The PDK used here is ASAP7 with modified .lib files: the timing, capacitance and power values were changed, while the .lef, .gds and wire RC files are unchanged. All results below are for the modified .lib, and differ from what the original PDK gives.

<file path="src/rtl/serial_adder.sv">
// serial_adder: bit-serial LSB-first adder using a single full-adder slice and one carry flop
module serial_adder #(
  parameter int N = 8
) (
  input  logic         clk,
  input  logic         reset,
  input  logic         start,
  input  logic [N-1:0] A,
  input  logic [N-1:0] B,
  input  logic         cin,
  output logic         busy,
  output logic         done,
  output logic [N-1:0] S,
  output logic         cout
);
  localparam int CW = $clog2(N) + 1;
  typedef enum logic [1:0] {IDLE, ADD, DONE} state_t;
  state_t         state, state_n;
  logic [N-1:0]   a_sr, b_sr, r_sr;
  logic           c;
  logic [CW-1:0]  cnt;
  logic           sb, cn, last;
  assign sb   = a_sr[0] ^ b_sr[0] ^ c;
  assign cn   = (a_sr[0] & b_sr[0]) | (a_sr[0] & c) | (b_sr[0] & c);
  assign last = cnt == CW'(N - 1);
  assign busy = state == ADD;
  assign done = state == DONE;
  // state register
  always_ff @(posedge clk or posedge reset)
    if (reset) state <= IDLE;
    else       state <= state_n;
  // next state: ADD runs for exactly N bits, DONE lasts one cycle
  always_comb begin
    state_n = state;
    state_n = state == IDLE ? (start ? ADD : IDLE) :
              state == ADD  ? (last ? DONE : ADD) : IDLE;
  end
  // datapath: operand capture, one full-adder slice per cycle, result load on final bit
  always_ff @(posedge clk or posedge reset)
    if (reset) begin
      a_sr <= '0;
      b_sr <= '0;
      r_sr <= '0;
      c    <= 1'b0;
      cnt  <= '0;
      S    <= '0;
      cout <= 1'b0;
    end else if (state == IDLE && start) begin
      a_sr <= A;
      b_sr <= B;
      c    <= cin;
      cnt  <= '0;
    end else if (state == ADD) begin
      a_sr <= a_sr >> 1;
      b_sr <= b_sr >> 1;
      r_sr <= {sb, r_sr[N-1:1]};
      c    <= cn;
      cnt  <= cnt + CW'(1);
      if (last) begin
        S    <= {sb, r_sr[N-1:1]};
        cout <= cn;
      end
    end
endmodule
</file>
<file path="config.mk">
export PLATFORM = asap7
export DESIGN_NAME = serial_adder
export DESIGN_NICKNAME = d
export VERILOG_FILES = /design/src/rtl/serial_adder.sv
export SDC_FILE = /design/constraint.sdc
export NUM_CORES = 1
export LEC_CHECK = 0
export ABC_AREA = 1
export BUFFER_PORTS_ARGS = -buffer_cell BUFx4_ASAP7_75t_R
export CAP_MARGIN = 20
export CORE_ASPECT_RATIO = 1.1
export CORE_MARGIN = 1
export CORE_UTILIZATION = 52
export CORNER = TC
export DETAILED_ROUTE_END_ITERATION = 8
export GPL_TIMING_DRIVEN = 0
export PLACE_DENSITY_LB_ADDON = 0.25
export SETUP_SLACK_MARGIN = 5.0
export SLEW_MARGIN = 15
export SYNTH_ARGS = -nofsm -noshare
export SYNTH_HDL_FRONTEND = slang
export SYNTH_SLANG_ARGS = --single-unit
export TC_NLDM_LIB_FILES = /design/modified/asap7sc7p5t_AO_RVT_TT_nldm_211120.lib /design/modified/asap7sc7p5t_INVBUF_RVT_TT_nldm_220122.lib /design/modified/asap7sc7p5t_OA_RVT_TT_nldm_211120.lib /design/modified/asap7sc7p5t_SIMPLE_RVT_TT_nldm_211120.lib /design/modified/asap7sc7p5t_SEQ_RVT_TT_nldm_220123.lib
</file>
<file path="constraint.sdc">
# times in ps, capacitances in fF
create_clock -name clk -period 140 [get_ports clk]
set_input_delay 0 -clock clk [delete_from_list [all_inputs] [get_ports clk]]
set_output_delay 0 -clock clk [all_outputs]
set_load 2 [all_outputs]
</file>
<file path="asap7_excerpts/config.mk">
# From asap7/config.mk (excerpt)
# The design's config.mk overrides what is set with ?=.
export DONT_USE_CELLS          = *x1p*_ASAP7* *xp*_ASAP7*
export DONT_USE_CELLS          += SDF* ICG*
export IO_PLACER_H             ?= M4
export IO_PLACER_V             ?= M5
export PLACE_DENSITY ?= 0.60
export MIN_ROUTING_LAYER       ?= M2
export MIN_CLK_ROUTING_LAYER   ?= M4
export MAX_ROUTING_LAYER       ?= M7
</file>
<file path="asap7_excerpts/tech.lef">
# From asap7/lef/asap7_tech_1x_201209.lef (excerpt)
LAYER M1
  TYPE ROUTING ;
  DIRECTION VERTICAL ;
  PITCH 0.036 ;
  WIDTH 0.018 ;
END M1
LAYER M2
  TYPE ROUTING ;
  DIRECTION HORIZONTAL ;
  WIDTH 0.018 ;
  PITCH 0.045 0.036 ;
END M2
LAYER M3
  TYPE ROUTING ;
  DIRECTION VERTICAL ;
  PITCH 0.036 ;
  WIDTH 0.018 ;
END M3
LAYER M4
  TYPE ROUTING ;
  DIRECTION HORIZONTAL ;
  PITCH 0.048 ;
  WIDTH 0.024 ;
END M4
LAYER M5
  TYPE ROUTING ;
  DIRECTION VERTICAL ;
  PITCH 0.048 ;
  WIDTH 0.024 ;
END M5
LAYER M6
  TYPE ROUTING ;
  DIRECTION HORIZONTAL ;
  PITCH 0.064 ;
  WIDTH 0.032 ;
END M6
LAYER M7
  TYPE ROUTING ;
  DIRECTION VERTICAL ;
  PITCH 0.064 ;
  WIDTH 0.032 ;
  TYPE ROUTING ;
  DIRECTION VERTICAL ;
END M7
# From asap7/lef/asap7sc7p5t_28_R_1x_220121a.lef (excerpt)
SITE asap7sc7p5t
  CLASS CORE ;
  SIZE 0.054 BY 0.270 ;
END asap7sc7p5t
</file>
<file path="asap7_excerpts/setRC.tcl">
# From asap7/setRC.tcl (excerpt)
# Resistance in kohm and capacitance in fF, per um of wire. Final timing uses extracted values instead.
set_layer_rc -layer M2 -resistance 4.62311E-02 -capacitance 1.84542E-01
set_layer_rc -layer M3 -resistance 3.63251E-02 -capacitance 1.53955E-01
set_layer_rc -layer M4 -resistance 2.03083E-02 -capacitance 1.89434E-01
set_layer_rc -layer M5 -resistance 1.93005E-02 -capacitance 1.71593E-01
set_layer_rc -layer M6 -resistance 1.18619E-02 -capacitance 1.76146E-01
set_layer_rc -layer M7 -resistance 1.25311E-02 -capacitance 1.47030E-01
set_wire_rc -signal -resistance 3.23151E-02 -capacitance 1.73323E-01
set_wire_rc -clock -resistance 5.13971E-02 -capacitance 1.44549E-01
</file>
<file path="asap7_excerpts/modified/cells.lib">
/* modified .lib: these are not the original PDK's values */
/* Excerpt of the modified library that the flow read. Cells: for some kinds of gate, the type with
   the most instances after synthesis (run 1). It also covers part of the worst setup path after
   synthesis (run 1). Delay tables are given for some arcs of that path, cut to the rows and columns
   near its slews and loads. Of an arc's conditions, only those that set its delay on the path are
   kept. Further tables are examples, with their first few index points only. Units and nominal
   conditions, the same in each file, are given once. Everything else is left out. */
/* /design/modified/asap7sc7p5t_AO_RVT_TT_nldm_211120.lib (modified) */
library (asap7sc7p5t_AO_RVT_TT_nldm_211120) {
  delay_model : table_lookup;
  capacitive_load_unit (1,ff);
  leakage_power_unit : "1pW";
  time_unit : "1ps";
  voltage_unit : "1V";
  nom_voltage : 0.7;
  lu_table_template (delay_template_7x7_x1) {
    variable_1 : input_net_transition;
    variable_2 : total_output_net_capacitance;
  }
  power_lut_template (power_template_7x7_x1) {
    variable_1 : input_transition_time;
    variable_2 : total_output_net_capacitance;
  }
  cell (AOI21x1_ASAP7_75t_R) {
    area : 0.11664;
    leakage_power () {
      value : 213.291;
    }
    pin (Y) {
      direction : output;
      function : "(!A1 * !B) + (!A2 * !B)";
      timing () {
        related_pin : "B";
        timing_sense : negative_unate;
        timing_type : combinational;
        when : "(A1 * !A2)";
        cell_rise (delay_template_7x7_x1) {
          index_1 ("5, 10");
          index_2 ("0.36, 0.72");
          values ( \
            "5.36921, 6.26842", \
            "6.28587, 7.17" \
          );
        }
      }
      internal_power () {
        related_pin : "B";
        when : "(!A1 * !A2)";
        rise_power (power_template_7x7_x1) {
          index_1 ("5, 10");
          index_2 ("0.36, 0.72");
          values ( \
            "0.218145, 0.221539", \
            "0.213204, 0.217426" \
          );
        }
      }
    }
    pin (A1) {
      direction : input;
      capacitance : 0.912266;
    }
    pin (A2) {
      direction : input;
      capacitance : 0.789897;
    }
    pin (B) {
      direction : input;
      capacitance : 0.930183;
    }
  }
}
/* /design/modified/asap7sc7p5t_INVBUF_RVT_TT_nldm_220122.lib (modified) */
library (asap7sc7p5t_INVBUF_RVT_TT_nldm_211120) {
  lu_table_template (delay_template_7x7_x1) {
    variable_1 : input_net_transition;
    variable_2 : total_output_net_capacitance;
  }
  cell (BUFx12f_ASAP7_75t_R) {
    area : 0.26244;
    leakage_power () {
      value : 892.214;
    }
    pin (Y) {
      direction : output;
      function : "A";
    }
    pin (A) {
      direction : input;
      capacitance : 2.55374;
    }
  }
  cell (BUFx3_ASAP7_75t_R) {
    area : 0.08748;
    pin (Y) {
      direction : output;
      function : "A";
      timing () {
        related_pin : "A";
        timing_sense : positive_unate;
        timing_type : combinational;
        cell_fall (delay_template_7x7_x1) {
          index_1 ("20, 40");
          index_2 ("5.76, 11.52, 23.04");
          values ( \
            "31.6093, 38.958, 53.2928", \
            "38.8922, 46.4603, 60.66" \
          );
        }
      }
    }
    pin (A) {
      direction : input;
      capacitance : 0.686253;
    }
  }
  cell (INVx1_ASAP7_75t_R) {
    area : 0.04374;
    leakage_power () {
      value : 63.9485;
    }
    pin (Y) {
      direction : output;
      function : "!A";
    }
    pin (A) {
      direction : input;
      capacitance : 0.464946;
    }
  }
  cell (INVx3_ASAP7_75t_R) {
    area : 0.0729;
    pin (Y) {
      direction : output;
      function : "!A";
      timing () {
        related_pin : "A";
        timing_sense : negative_unate;
        timing_type : combinational;
        cell_rise (delay_template_7x7_x1) {
          index_1 ("20, 40");
          index_2 ("1.44, 2.88, 5.76");
          values ( \
            "10.5262, 13.6223, 18.4582", \
            "14.0088, 18.4491, 25.0608" \
          );
        }
      }
    }
    pin (A) {
      direction : input;
      capacitance : 1.32515;
    }
  }
}
/* /design/modified/asap7sc7p5t_OA_RVT_TT_nldm_211120.lib (modified) */
library (asap7sc7p5t_OA_RVT_TT_nldm_211120) {
  lu_table_template (delay_template_7x7_x1) {
    variable_1 : input_net_transition;
    variable_2 : total_output_net_capacitance;
  }
  cell (OAI21x1_ASAP7_75t_R) {
    area : 0.11664;
    leakage_power () {
      value : 326.398;
    }
    pin (Y) {
      direction : output;
      function : "(!A1 * !A2) + (!B)";
      timing () {
        related_pin : "A1";
        timing_sense : negative_unate;
        timing_type : combinational;
        cell_rise (delay_template_7x7_x1) {
          index_1 ("5, 10");
          index_2 ("0.72, 1.44, 2.88");
          values ( \
            "10.125, 12.9178, 18.4605", \
            "11.6116, 14.4325, 20.0101" \
          );
        }
      }
    }
    pin (A1) {
      direction : input;
      capacitance : 1.10128;
    }
    pin (A2) {
      direction : input;
      capacitance : 0.942972;
    }
    pin (B) {
      direction : input;
      capacitance : 1.23818;
    }
  }
}
/* /design/modified/asap7sc7p5t_SIMPLE_RVT_TT_nldm_211120.lib (modified) */
library (asap7sc7p5t_SIMPLE_RVT_TT_nldm_211120) {
  lu_table_template (delay_template_7x7_x1) {
    variable_1 : input_net_transition;
    variable_2 : total_output_net_capacitance;
  }
  power_lut_template (power_template_7x7_x1) {
    variable_1 : input_transition_time;
    variable_2 : total_output_net_capacitance;
  }
  cell (AND2x2_ASAP7_75t_R) {
    area : 0.08748;
    leakage_power () {
      value : 242.653;
    }
    pin (Y) {
      direction : output;
      function : "(A * B)";
      timing () {
        related_pin : "B";
        timing_sense : positive_unate;
        timing_type : combinational;
        cell_fall (delay_template_7x7_x1) {
          index_1 ("10, 20, 40");
          index_2 ("1.44, 2.88, 5.76");
          values ( \
            "14.2816, 16.4286, 20.0821", \
            "16.817, 18.9501, 22.6137", \
            "21.2745, 23.4816, 27.1339" \
          );
        }
      }
    }
    pin (A) {
      direction : input;
      capacitance : 0.434993;
    }
    pin (B) {
      direction : input;
      capacitance : 0.47369;
    }
  }
  cell (FAx1_ASAP7_75t_R) {
    area : 0.20412;
    leakage_power () {
      value : 466.816;
    }
    pin (CON) {
      direction : output;
      function : "(!A * !B) + (!A * !CI) + (!B * !CI)";
      timing () {
        related_pin : "A";
        timing_sense : negative_unate;
        timing_type : combinational;
        cell_rise (delay_template_7x7_x1) {
          index_1 ("5, 10");
          index_2 ("0.72, 1.44, 2.88");
          values ( \
            "15.3491, 19.8518, 28.8077", \
            "16.6277, 21.1733, 30.1183" \
          );
        }
      }
    }
    pin (SN) {
      direction : output;
      function : "(A * B * !CI) + (A * !B * CI) + (!A * B * CI) + (!A * !B * !CI)";
    }
    pin (A) {
      direction : input;
      capacitance : 1.73561;
    }
    pin (B) {
      direction : input;
      capacitance : 1.89687;
    }
    pin (CI) {
      direction : input;
      capacitance : 1.41974;
    }
  }
  cell (NAND2x1_ASAP7_75t_R) {
    area : 0.08748;
    leakage_power () {
      value : 179.734;
    }
    pin (Y) {
      direction : output;
      function : "(!A) + (!B)";
      timing () {
        related_pin : "B";
        timing_sense : negative_unate;
        timing_type : combinational;
        cell_fall (delay_template_7x7_x1) {
          index_1 ("20, 40, 80");
          index_2 ("2.88, 5.76, 11.52");
          values ( \
            "12.422, 18.1899, 29.6649", \
            "16.217, 22.9283, 34.5345", \
            "21.0143, 30.1358, 43.9657" \
          );
        }
      }
      internal_power () {
        related_pin : "B";
        rise_power (power_template_7x7_x1) {
          index_1 ("5, 10, 20");
          index_2 ("0.72, 1.44");
          values ( \
            "0.281148, 0.292332", \
            "0.270087, 0.27885", \
            "0.259145, 0.265813" \
          );
        }
      }
    }
    pin (A) {
      direction : input;
      capacitance : 1.109;
    }
    pin (B) {
      direction : input;
      capacitance : 1.10917;
    }
  }
  cell (NOR2x1_ASAP7_75t_R) {
    area : 0.08748;
    leakage_power () {
      value : 90.2691;
    }
    pin (Y) {
      direction : output;
      function : "(!A * !B)";
      timing () {
        related_pin : "A";
        timing_sense : negative_unate;
        timing_type : combinational;
        cell_rise (delay_template_7x7_x1) {
          index_1 ("5, 10");
          index_2 ("0.72, 1.44, 2.88");
          values ( \
            "5.69764, 7.42002, 10.8131", \
            "6.6207, 8.35668, 11.7674" \
          );
        }
      }
    }
    pin (A) {
      direction : input;
      capacitance : 1.04141;
    }
    pin (B) {
      direction : input;
      capacitance : 1.05787;
    }
  }
  cell (TIEHIx1_ASAP7_75t_R) {
    area : 0.04374;
    leakage_power () {
      value : 1.32402;
    }
    pin (H) {
      direction : output;
      function : "1";
    }
  }
  cell (XOR2x2_ASAP7_75t_R) {
    area : 0.16038;
    leakage_power () {
      value : 265.617;
    }
    pin (Y) {
      direction : output;
      function : "(A * !B) + (!A * B)";
      timing () {
        related_pin : "A";
        timing_sense : positive_unate;
        timing_type : combinational;
        when : "!B";
        cell_rise (delay_template_7x7_x1) {
          index_1 ("5, 10, 20");
          index_2 ("1.44, 2.88, 5.76");
          values ( \
            "21.7255, 25.41, 31.7247", \
            "22.8632, 26.5452, 32.8598", \
            "24.9727, 28.6376, 34.9302" \
          );
        }
      }
    }
    pin (A) {
      direction : input;
      capacitance : 0.718253;
    }
    pin (B) {
      direction : input;
      capacitance : 0.758184;
    }
  }
}
/* /design/modified/asap7sc7p5t_SEQ_RVT_TT_nldm_220123.lib (modified) */
library (asap7sc7p5t_SEQ_RVT_TT_nldm_220123) {
  lu_table_template (delay_template_7x7) {
    variable_1 : input_net_transition;
    variable_2 : total_output_net_capacitance;
  }
  power_lut_template (passive_power_template_7x1) {
    variable_1 : input_transition_time;
  }
  cell (DFFASRHQNx1_ASAP7_75t_R) {
    area : 0.37908;
    leakage_power () {
      value : 320.296;
    }
    pin (QN) {
      direction : output;
      function : "IQN";
      timing () {
        related_pin : "CLK";
        timing_sense : non_unate;
        timing_type : rising_edge;
        cell_fall (delay_template_7x7) {
          index_1 ("5, 10");
          index_2 ("1.44, 2.88, 5.76, 11.52");
          values ( \
            "37.7865, 43.6905, 52.4194, 66.469", \
            "38.9076, 44.8145, 53.5434, 67.5961" \
          );
        }
      }
    }
    pin (CLK) {
      direction : input;
      capacitance : 0.45827;
      internal_power () {
        when : "(!D * !RESETN * !SETN * !QN)";
        rise_power (passive_power_template_7x1) {
          index_1 ("5, 10, 20");
          values ( \
            "0.424552, 0.419932, 0.412173" \
          );
        }
      }
    }
    pin (D) {
      direction : input;
      capacitance : 0.556062;
    }
    pin (RESETN) {
      direction : input;
      capacitance : 0.732392;
    }
    pin (SETN) {
      direction : input;
      capacitance : 1.06866;
    }
    ff (IQN,IQNN) {
      clear : "!SETN";
      clocked_on : "CLK";
      next_state : "!D";
      preset : "!RESETN";
    }
  }
}
</file>
The following results are with the modified .lib, not the original.
# The excerpt's cells in the synthesized netlist (run 1)
[synth_cell_usage] cell_type="DFFASRHQNx1" count=39 area_um2=14.784
[synth_cell_usage] cell_type="INVx1" count=37 area_um2=1.618
[synth_cell_usage] cell_type="AOI21x1" count=28 area_um2=3.266
[synth_cell_usage] cell_type="NAND2x1" count=22 area_um2=1.925
[synth_cell_usage] cell_type="NOR2x1" count=21 area_um2=1.837
[synth_cell_usage] cell_type="OAI21x1" count=4 area_um2=0.467
[synth_cell_usage] cell_type="BUFx12f" count=2 area_um2=0.525
[synth_cell_usage] cell_type="AND2x2" count=2 area_um2=0.175
[synth_cell_usage] cell_type="BUFx3" count=2 area_um2=0.175
[synth_cell_usage] cell_type="FAx1" count=1 area_um2=0.204
[synth_cell_usage] cell_type="XOR2x2" count=1 area_um2=0.160
[synth_cell_usage] cell_type="INVx3" count=1 area_um2=0.073
[synth_cell_usage] cell_type="TIEHIx1" count=1 area_um2=0.044
[synth_cell_usage] cell_type="types not in the excerpt (12)" count=41 area_um2=4.811
[synth_cell_usage] cell_type="total" count=202 area_um2=30.064

# Worst setup path after synthesis (run 1), arc by arc
# Ideal clock, no wire load.
[synth_launch] path_kind="reg2reg" launch_clk_at_ps=0.0
[synth_arcs] cell_type="DFFASRHQNx1" arc="CLK->QN" edges="rise->fall" input_slew_ps=0.0 load_fF=5.69 arc_delay_ps=51.1 out_arrival_ps=51.1
[synth_arcs] cell_type="INVx3" arc="A->Y" edges="fall->rise" input_slew_ps=36.4 load_fF=3.99 arc_delay_ps=20.0 out_arrival_ps=71.1
[synth_arcs] cell_type="NAND2x1" arc="B->Y" edges="rise->fall" input_slew_ps=22.8 load_fF=4.16 arc_delay_ps=15.6 out_arrival_ps=86.7
[synth_arcs] cell_type="BUFx3" arc="A->Y" edges="fall->fall" input_slew_ps=21.6 load_fF=8.93 arc_delay_ps=36.2 out_arrival_ps=122.9
[synth_arcs] cell_type="AND2x2" arc="B->Y" edges="fall->fall" input_slew_ps=27.7 load_fF=0.93 arc_delay_ps=17.8 out_arrival_ps=140.7
[synth_arcs] cell_type="AOI21x1" arc="B->Y" edges="fall->rise" input_slew_ps=6.0 load_fF=0.56 arc_delay_ps=6.0 out_arrival_ps=146.7
[synth_path_end] arrival_ps=146.7 required_ps=127.8 setup_slack_ps=-18.9

The following results are with the modified .lib, not the original.
==> summary.md, run 1 <==
| Metric | Value |
|---|---|
| Failing checks | negative setup slack |
| CP Launch Type | register |
| Global Route M4 Usage | 0.0268 |
| IO Pins | 31 |
| Status | complete, but fails checks |
| Post-Syn Area | roughly 30 sq um |
| Max-cap violation count | 0 |
| Cell count after placement | 329 |
| Clk_skew | 6.99 ps |
| Synth warn | 1 |
| Hold WC Path Type | input pin to register |
| Core Rows | 29 |
| Final Max Slew Viols | 0 |
| Peak supply drop | approximately 12 mV |
| RSZ-0062 raised after global routing | yes |
| Synth unique cells | 25 |
| PortBufs | 30 |
| Fraction of layout instances using a drive strength above 1 | 0.496 |
| WL per Instance | roughly 1.5 microns |
| Die Height | 9.97 microns |
| Dominant cells by area after synthesis | DFFASRHQNx1 49%, AOI21x1 11%, NAND2x1 6.4% |
| Crit path DAT | 185 ps |
| Min Hold Slack | ~1.8 ps |
| NumNets Final | 389 |
| Share of the synthesized area in the top cell type | 0.492 |
| Max frequency | between 5 and 6 GHz |
| Worst setup margin | -45.0 ps |
| Post-detail-place hpwl | between 300 and 400 microns |
| Critical path class | register to output pin |
| CTS clk-pin slew, worst paths | 43 ps |
| Clock latency on the worst-skew pair | 64 ps |
| CTS HTree Levels | 2 |
| CP Max Fanout | 2 |
| Register area share after synthesis | 0.492 |
| Core Util, Final | 0.840 |
| Finished Layout Cells | approximately 430 |
| TNS Setup | -1277 ps |
| M3 GRT Util | 0.201 |
| Slew @ Worst Pin | between 100 and 150 ps |
| CTS Buffer Depth | 2 |
| Hold Crit Depth | 5 |
| Post-Place Setup Slack | -28.0 ps |
| Die width | 9.25 microns |
| Die area | between 90 and 100 sq um |
| Power per cell area | 52300 mW/mm^2 |
| Power, Total | approximately 2.5 mW |
| CP Data Required Time | roughly 140 ps |
| Synth Register Bits | 39 |
| Remaining global-route overflow | 0 |
| Total wire length | 642 microns |
| First-pass GRT wire length | 1040 microns |
| Initial DRT Pass Iterations | 3 |
| Commonest non-fill, non-tap cell in the layout | BUFx2 |
| Antenna diodes | 0 |
| Num CTS Buffers | 5 |
| Final GP Congestion | 0.499 |
| ANT nets after route | 0 |
| Final Critical Period | 185 ps |
| Clock root buffer | BUFx2 |
| Post-synthesis cell count | slightly above 200 |
| R2R cell count | 7 |
| Via count | 2368 |
| GRT Total Usage | 0.0892 |
| Largest net degree at the start of global routing | 22 |
| Commonest non-fill, non-tap cells in the layout | 59 x BUFx2, 39 x DFFASRHQNx1, 39 x TIEHIx1, 28 x AOI21x1 |
| Vias in the first global route | between 2000 and 2500 |
| Final hold vios | 0 |
| Final setup violation count | 40 |
| Num Clock Sinks | 39 |
| Starting Density | 0.535 |
| Area after DPL | 36.9 sq um |
| Slew Limit Headroom | 0.675 |
| DRC viols | 0 |
| Post-Layout Inst Area | roughly 47 sq um |
| Gr busiest metal | M3 |
| Avg Vias per Cell | between 5 and 6 |
| Synthesis-to-layout area growth | 57.2% |
| CORE AREA | approximately 56 sq um |
| Leakage power | approximately 50 nW |
| CP Capture Type | output pin |
| Starting DRT DRC Count | 23 |
| CTS tree | built |
| Largest area contributor in the synthesized netlist | DFFASRHQNx1 |
| Fin crit share | 1.32 |
| Routing usage on M2 | 0.175 |
| Syn Area/Cell | around 0.15 sq um |
## power breakdown
| part | leakage [nW] | total, mW | switching (mW) | internal [mW] |
|---|---|---|---|---|
| clock network | 0.660 | 0.179 | 0.111 | 0.0682 |
| registers | 7.15 | 0.903 | 0.103 | 0.800 |
| logic | 41.8 | 1.39 | 0.569 | 0.819 |
## critical path, stage by stage, from the launching register on
cell and delay [ps]:
DFFASRHQNx1 58, INVx5 14, NOR2x2 8, BUFx6f 21, BUFx6f 19
## routing by layer
| layer | share of wire | routed length (microns) | vias up |
|---|---|---|---|
| M7 | 0 | 0 | - |
| M6 | 0 | 0 | 0 |
| M5 | 0.033 | 21 | 0 |
| M4 | 0.073 | 47 | 21 |
| M3 | 0.55 | 356 | 123 |
| M2 | 0.34 | 217 | 1312 |
| M1 | - | - | 912 |
## state kept, by name, summed over array words and instances, names as in the netlist
signal	cells
S	8
a_sr	8
b_sr	8
c	1
cnt	4
cout	1
r_sr	7
state	2
## area by class of cell
class                   instances  area, sq um
multi-input cells             109         12.7
tie cells                      39         1.71
repair inverters                1       0.0729
repair buffers                121         12.2
inverters                      46         2.52
fillers                       217         8.98
clock inverters                 3        0.219
plain buffers                   6        0.991
clock buffers                   5        0.365
flip-flops and latches         39         14.8
well taps                      58         1.69
## final timing paths
check | slack, ps | startpoint | endpoint
worst max-delay path | -45 | state[1] | busy
worst min-delay path | 2 | B[4] | b_sr[4]
worst max register to register | -44 | state[1] | b_sr[5]
worst min register to register | 31 | r_sr[1] | S[0]
max in group asynchronous | 39 | reset | a_sr[2]
min in group asynchronous | 16 | reset | cnt[0]
## cells in the mapped netlist
cell         count
BUFx4f           1
INVx1           37
BUFx3            2
AO21x1           7
AOI22x1         13
NAND2x2          4
INVx4            1
NOR2x2           1
NOR2x1          21
BUFx2            1
DFFASRHQNx1     39
XOR2x2           1
AOI21x1         28
NOR3x1           2
FAx1             1
BUFx6f           2
AND2x2           2
BUFx12f          2
OAI21x1          4
NAND2x1         22
AND3x2           1
AOI211x1         1
INVx3            1
INVx2            7
TIEHIx1          1
## timing repair
item                       4_1_cts  5_1_grt
resized for setup               75       11
pin swaps                       14        6
setup endpoints to repair       50       50
hold buffers                    53        1
setup buffers                   26        6
hold endpoints to repair        39        1
gates cloned                     5        2
## cell families after synthesis
family	Yosys count	synth area share
DFF	39	0.492
adders and majority gates	1	0.00679
xor gates and xnor gates	1	0.00533
and+or+nand+nor	53	0.169
other	1	0.00145
buffers and inverters	54	0.112
AOI/OAI and AO/OA	53	0.213
(Power assumes the default switching activity.)
==> run 2: changes to the inputs <==
Settings changed: SKIP_LAST_GASP set to 1.
The following results are with the modified .lib, not the original.
==> summary.md, run 2 (same netlist as run 1, synthesis figures left out) <==
| Metric | Value |
|---|---|
| Status | complete, but fails checks |
| Failing checks | negative setup slack |
| M2 WL | roughly 220 microns |
| GRT Total Usage | 0.0894 |
| CP Max Fanout | 6 |
| Final Critical Period | 186 ps |
| Slew Limit Headroom | 0.677 |
| Total wire length | ~650 microns |
| Storage cell area | 14.8 sq um |
| Avg Vias per Cell | about 5.6 |
| Max frequency | around 5.4 GHz |
| CP delay by family, top | buffers and inverters |
| Slew @ Worst Pin | just over 100 ps |
| Post-detail-place hpwl | approximately 350 microns |
| Fin crit share | 1.33 |
| Die width | about 9.2 microns |
| Multi-input gate area | approximately 13 sq um |
| DRC viols | 0 |
| Hold Startpoint | B[4] |
| Via count | between 2000 and 2500 |
| Commonest non-fill, non-tap cells in the layout | 58 x BUFx2, 39 x DFFASRHQNx1, 39 x TIEHIx1, 28 x AOI21x1, 26 x BUFx6f |
| Top Metal Used | M5 |
| Largest net degree at the start of global routing | 22 |
| R2R cell count | 7 |
| Reg-to-reg slack, setup | -46 ps |
| Peak supply drop | 11.9 mV |
| Max-cap violation count | 0 |
| CP Data Required Time | approximately 200 ps |
| CORE AREA | ~56 sq um |
| Most common cell on crit path | BUFx6f |
| Hold WC Path Type | input pin to register |
| Power per cell area | 51900 mW/mm^2 |
| Power, Total | 2.44 mW |
| Crit path buffers/inverters | 3 |
| CTS Buffer Depth | 2 |
| CP Capture Type | register |
| R2R Path End | b_sr[4] |
| ANT nets after route | 0 |
| Starting Density | 0.535 |
| IO Pins | 31 |
| Vias in the first global route | around 2300 |
| NumNets Final | 387 |
| M4 Wirelength | approximately 46 microns |
| Antenna diodes | 0 |
| Core Rows | 29 |
| Num Clock Sinks | 39 |
| Leakage power | slightly below 50 nW |
| Clock latency on the worst-skew pair | ~63 ps |
| Final setup violation count | 41 |
| Starting DRT DRC Count | 29 |
| Final Max Slew Viols | 0 |
| Die Height | 9.97 microns |
| Min Hold Slack | roughly 2.6 ps |
| CP Launch Type | register |
| Worst setup margin | -46.1 ps |
| Clk_skew | around 6.3 ps |
| TNS Setup | -1399 ps |
| RSZ-0062 raised after global routing | yes |
| Remaining global-route overflow | 0 |
| Crit path DAT | 246 ps |
| Fraction of layout instances using a drive strength above 1 | 0.490 |
| Post-Layout Inst Area | 47.1 sq um |
| WL M3 | around 360 microns |
| Crit-path slowest cell | DFFASRHQNx1 |
| First-pass GRT wire length | between 1000 and 1500 microns |
| CTS clk-pin slew, worst paths | 43 ps |
| Final hold vios | 0 |
| WL per Instance | ~1.5 microns |
| Commonest non-fill, non-tap cell in the layout | BUFx2 |
| Worst path cell trace | BUFx12f, BUFx6f, NAND2x2, BUFx6f, NOR2x1, AOI21x1, NAND2x1 |
| Final GP Congestion | ~0.5 |
| Area after DPL | between 30 and 40 sq um |
| Initial DRT Pass Iterations | 3 |
| Cell count after placement | about 330 |
| Core Util, Final | 0.838 |
| Worst hold endpoint | b_sr[4] |
| Finished Layout Cells | between 400 and 500 |
| Critical path class | register to register |
| Clock root buffer | BUFx2 |
| Worst path max stage delay | about 58 ps |
| Hold Crit Depth | 5 |
| Die area | just over 90 sq um |
| Post-Place Setup Slack | -28.0 ps |
| PortBufs | 30 |
| Synthesis-to-layout area growth | 56.7% |
| Fill count | 218 |
| CTS tree | built |
| Num CTS Buffers | 5 |
| CTS HTree Levels | 2 |
| Worst r2r src | state[1] |
| Largest registers | S x8, a_sr x8, b_sr x8 |
[run 2: where the power goes]
part / internal [mW] / switching, mW / total [mW]
registers: 0.800 / 0.104 / 0.904
clock network: 0.0683 / 0.112 / 0.180
logic: 0.789 / 0.572 / 1.36
[run 2: routing by layer]
layer / vias up / track usage
M7: - / 0
M6: 0 / 0
M5: 0 / 0.0301
M4: 21 / 0.0263
M3: 120 / 0.202
M2: 1316 / 0.175
M1: 907 / -
[run 2: layout make-up]
cell class / instances / share of cell area
Buffer: 6 / 0.0204
Clock buffer: 5 / 0.00774
Clock inverter: 3 / 0.00464
Inverter: 46 / 0.0529
Multi-Input combinational cell: 109 / 0.274
Sequential cell: 39 / 0.314
Tap cell: 58 / 0.0359
Tie cell: 39 / 0.0362
Timing Repair Buffer: 119 / 0.253
Timing Repair inverter: 1 / 0.00155
[run 2: worst register-to-register path, delay by kind of cell (launching register included)]
family / cells / stage delay (ps)
compound gates: 1 / 8
buf+inv: 3 / 84
simple gates: 3 / 33
flops: 1 / 58
[run 2: worst max path at each step]
stage | start | to | cells after the start
2_1_floorplan | state[1] | cnt[3] | 7
3_3_place_gp | reset | r_sr[4] | 2
3_5_place_dp | state[1] | b_sr[5] | 6
4_1_cts | state[1] | busy | 5
5_1_grt | state[1] | b_sr[4] | 7
6_report | state[1] | b_sr[4] | 7
[run 2: repair_timing]
action	4_1_cts	5_1_grt
pin swaps	11	7
cloned	5	1
setup endpoints to repair	50	50
hold endpoints to repair	39	0
setup buffers	26	6
hold buffers	53	0
resized for setup	71	11
==> run 3: changes to the inputs <==
Settings changed: BUFFER_PORTS_ARGS -buffer_cell BUFx4_ASAP7_75t_R to not set, CORE_UTILIZATION 52 to 55, DONT_BUFFER_PORTS set to 1, PLACE_DENSITY set to 0.79, PLACE_DENSITY_LB_ADDON 0.25 to not set.
The following results are with the modified .lib, not the original.
==> summary.md, run 3 (same netlist as run 1, synthesis figures left out) <==
| Metric | Value |
|---|---|
| Slew Limit Headroom | 0.729 |
| Fin crit share | 1.27 |
| Largest net degree at the start of global routing | 23 |
| Failing checks | negative setup slack |
| Max frequency | about 5.6 GHz |
| CTS clk-pin slew, worst paths | about 43 ps |
| Clock root buffer | BUFx2 |
| M4 Wirelength | 52 microns |
| First-pass GRT wire length | 1040 microns |
| IO Pins | 31 |
| Via count | between 2000 and 2500 |
| Final setup violation count | slightly above 40 |
| Area after DPL | ~34 sq um |
| Worst path cell trace | BUFx6f, INVx5, NOR2x2, BUFx12f |
| Commonest non-fill, non-tap cells in the layout | 80 x BUFx2, 39 x DFFASRHQNx1, 39 x TIEHIx1, 28 x AOI21x1, 27 x INVx1 |
| Power, Total | between 2 and 2.5 mW |
| WL per Instance | about 1.5 microns |
| Final Critical Period | about 180 ps |
| Initial DRT Pass Iterations | 4 |
| Peak supply drop | between 10 and 15 mV |
| RSZ-0062 raised after global routing | yes |
| Crit path DAT | 178 ps |
| Avg Vias per Cell | about 5.5 |
| Num Clock Sinks | 39 |
| CP Launch Type | register |
| Total wire length | just over 600 microns |
| Vias in the first global route | about 2300 |
| Antenna diodes | 0 |
| CP Max Fanout | 5 |
| Num CTS Buffers | 5 |
| DRC viols | 0 |
| ANT nets after route | 0 |
| Worst r2r src | state[1] |
| Reg-to-reg slack, setup | -36 ps |
| Die width | about 9.0 microns |
| CP Data Required Time | ~140 ps |
| Fill count | approximately 200 |
| Worst path max stage delay | 45 ps |
| R2R cell count | 7 |
| Clock latency on the worst-skew pair | ~62 ps |
| R2R Path End | b_sr[5] |
| Clk_skew | roughly 7 ps |
| NumNets Final | 370 |
| Status | complete, but fails checks |
| Setup crit start | state[1] |
| Cell count after placement | roughly 300 |
| Max-cap violation count | 0 |
| Core Rows | 28 |
| Power per cell area | around 51000 mW/mm^2 |
| Crit path buffers/inverters | 3 |
| Critical path class | register to output pin |
| Slew @ Worst Pin | between 80 and 90 ps |
| Storage cell area | ~15 sq um |
| Final GP Congestion | roughly 0.51 |
| PortBufs | 0 |
| Die area | between 80 and 90 sq um |
| Crit-path slowest cell | DFFASRHQNx1 |
| Fraction of layout instances using a drive strength above 1 | 0.443 |
| Worst setup margin | -37.9 ps |
| Leakage power | between 40 and 50 nW |
| GRT Total Usage | 0.0949 |
| Final Max Slew Viols | 0 |
| Remaining global-route overflow | 0 |
| Starting Density | 0.566 |
| Post-detail-place hpwl | between 300 and 400 microns |
| CTS Buffer Depth | 2 |
| Starting DRT DRC Count | 40 |
| Finished Layout Cells | between 400 and 500 |
| WL M3 | 336 microns |
| Post-Layout Inst Area | 44.9 sq um |
| Final hold vios | 0 |
| CP Capture Point | busy |
| WP depth | 4 |
| CP delay by family, top | buffers and inverters |
| CTS HTree Levels | 2 |
| Die Height | 9.75 microns |
| Commonest non-fill, non-tap cell in the layout | BUFx2 |
| CTS tree | built |
| Synthesis-to-layout area growth | 49.2% |
| M2 WL | 206 microns |
| CORE AREA | approximately 53 sq um |
| Multi-input gate area | around 13 sq um |
| CP Capture Type | output pin |
| TNS Setup | -1035 ps |
| Largest registers | S x8, a_sr x8, b_sr x8 |
| Hold WC Path Type | input pin to register |
## run 3: through the flow
step | hold slack [ps] | util | worst slack (ps)
finish | 7.17 | 0.845 | -37.9
global route | 5.65 | 0.845 | -45.1
CTS | 7.18 | 0.845 | -37.1
detailed placement | 2.26 | 0.637 | -27.4
global placement | 1.77 | 0.632 | -26.9
floorplan | 1.42 | - | -15.5
## run 3: timing repair
action / 4_1_cts / 5_1_grt
gates cloned: 8 / 0
endpoints found under the hold margin: 61 / 0
endpoints found under the setup margin: 41 / 41
setup buffers: 17 / 3
pin swaps: 9 / 1
hold buffers: 75 / 0
resized for setup: 54 / 5
## run 3: worst min path at each step
stage | start | end | cells after the start
final | start | a_sr[0] | 5
after global routing | start | a_sr[0] | 5
after CTS | A[6] | a_sr[6] | 6
after detailed placement | A[6] | a_sr[6] | 2
after global placement | A[6] | a_sr[6] | 2
after floorplan | A[6] | a_sr[6] | 2
## run 3: area by class of cell
class                           instances  area share
Buffer                                  7      0.0305
Timing Repair inverter                  1     0.00260
Tap cell                               56      0.0364
Multi-Input combinational cell        109       0.288
Clock inverter                          2     0.00357
Inverter                               46      0.0543
Tie cell                               39      0.0380
Timing Repair Buffer                  101       0.205
Sequential cell                        39       0.330
Clock buffer                            6      0.0120
## run 3: routing by layer
layer,global-route usage,vias to the layer above,share of wire
M1,-,874,-
M2,0.194,1199,0.33
M3,0.210,119,0.54
M4,0.0300,24,0.084
M5,0.0251,0,0.036
M6,0,0,0
M7,0,-,0
## run 3: power breakdown
| group | total, mW | internal [mW] | switching (mW) | leakage [nW] |
|---|---|---|---|---|
| sequential | 0.895 | 0.800 | 0.0950 | 7.15 |
| combinational | 1.19 | 0.637 | 0.554 | 37.8 |
| clock | 0.213 | 0.102 | 0.111 | 0.856 |
| total | 2.30 | 1.54 | 0.760 | 45.8 |
## run 3: worst reg2reg max path: stages (launching register included)
cell,delay [ps]
DFFASRHQNx1,44
BUFx6f,23
INVx5,9
NOR2x2,11
BUFx3,31
BUFx6f,28
AOI22x1,11
NAND2x2,7
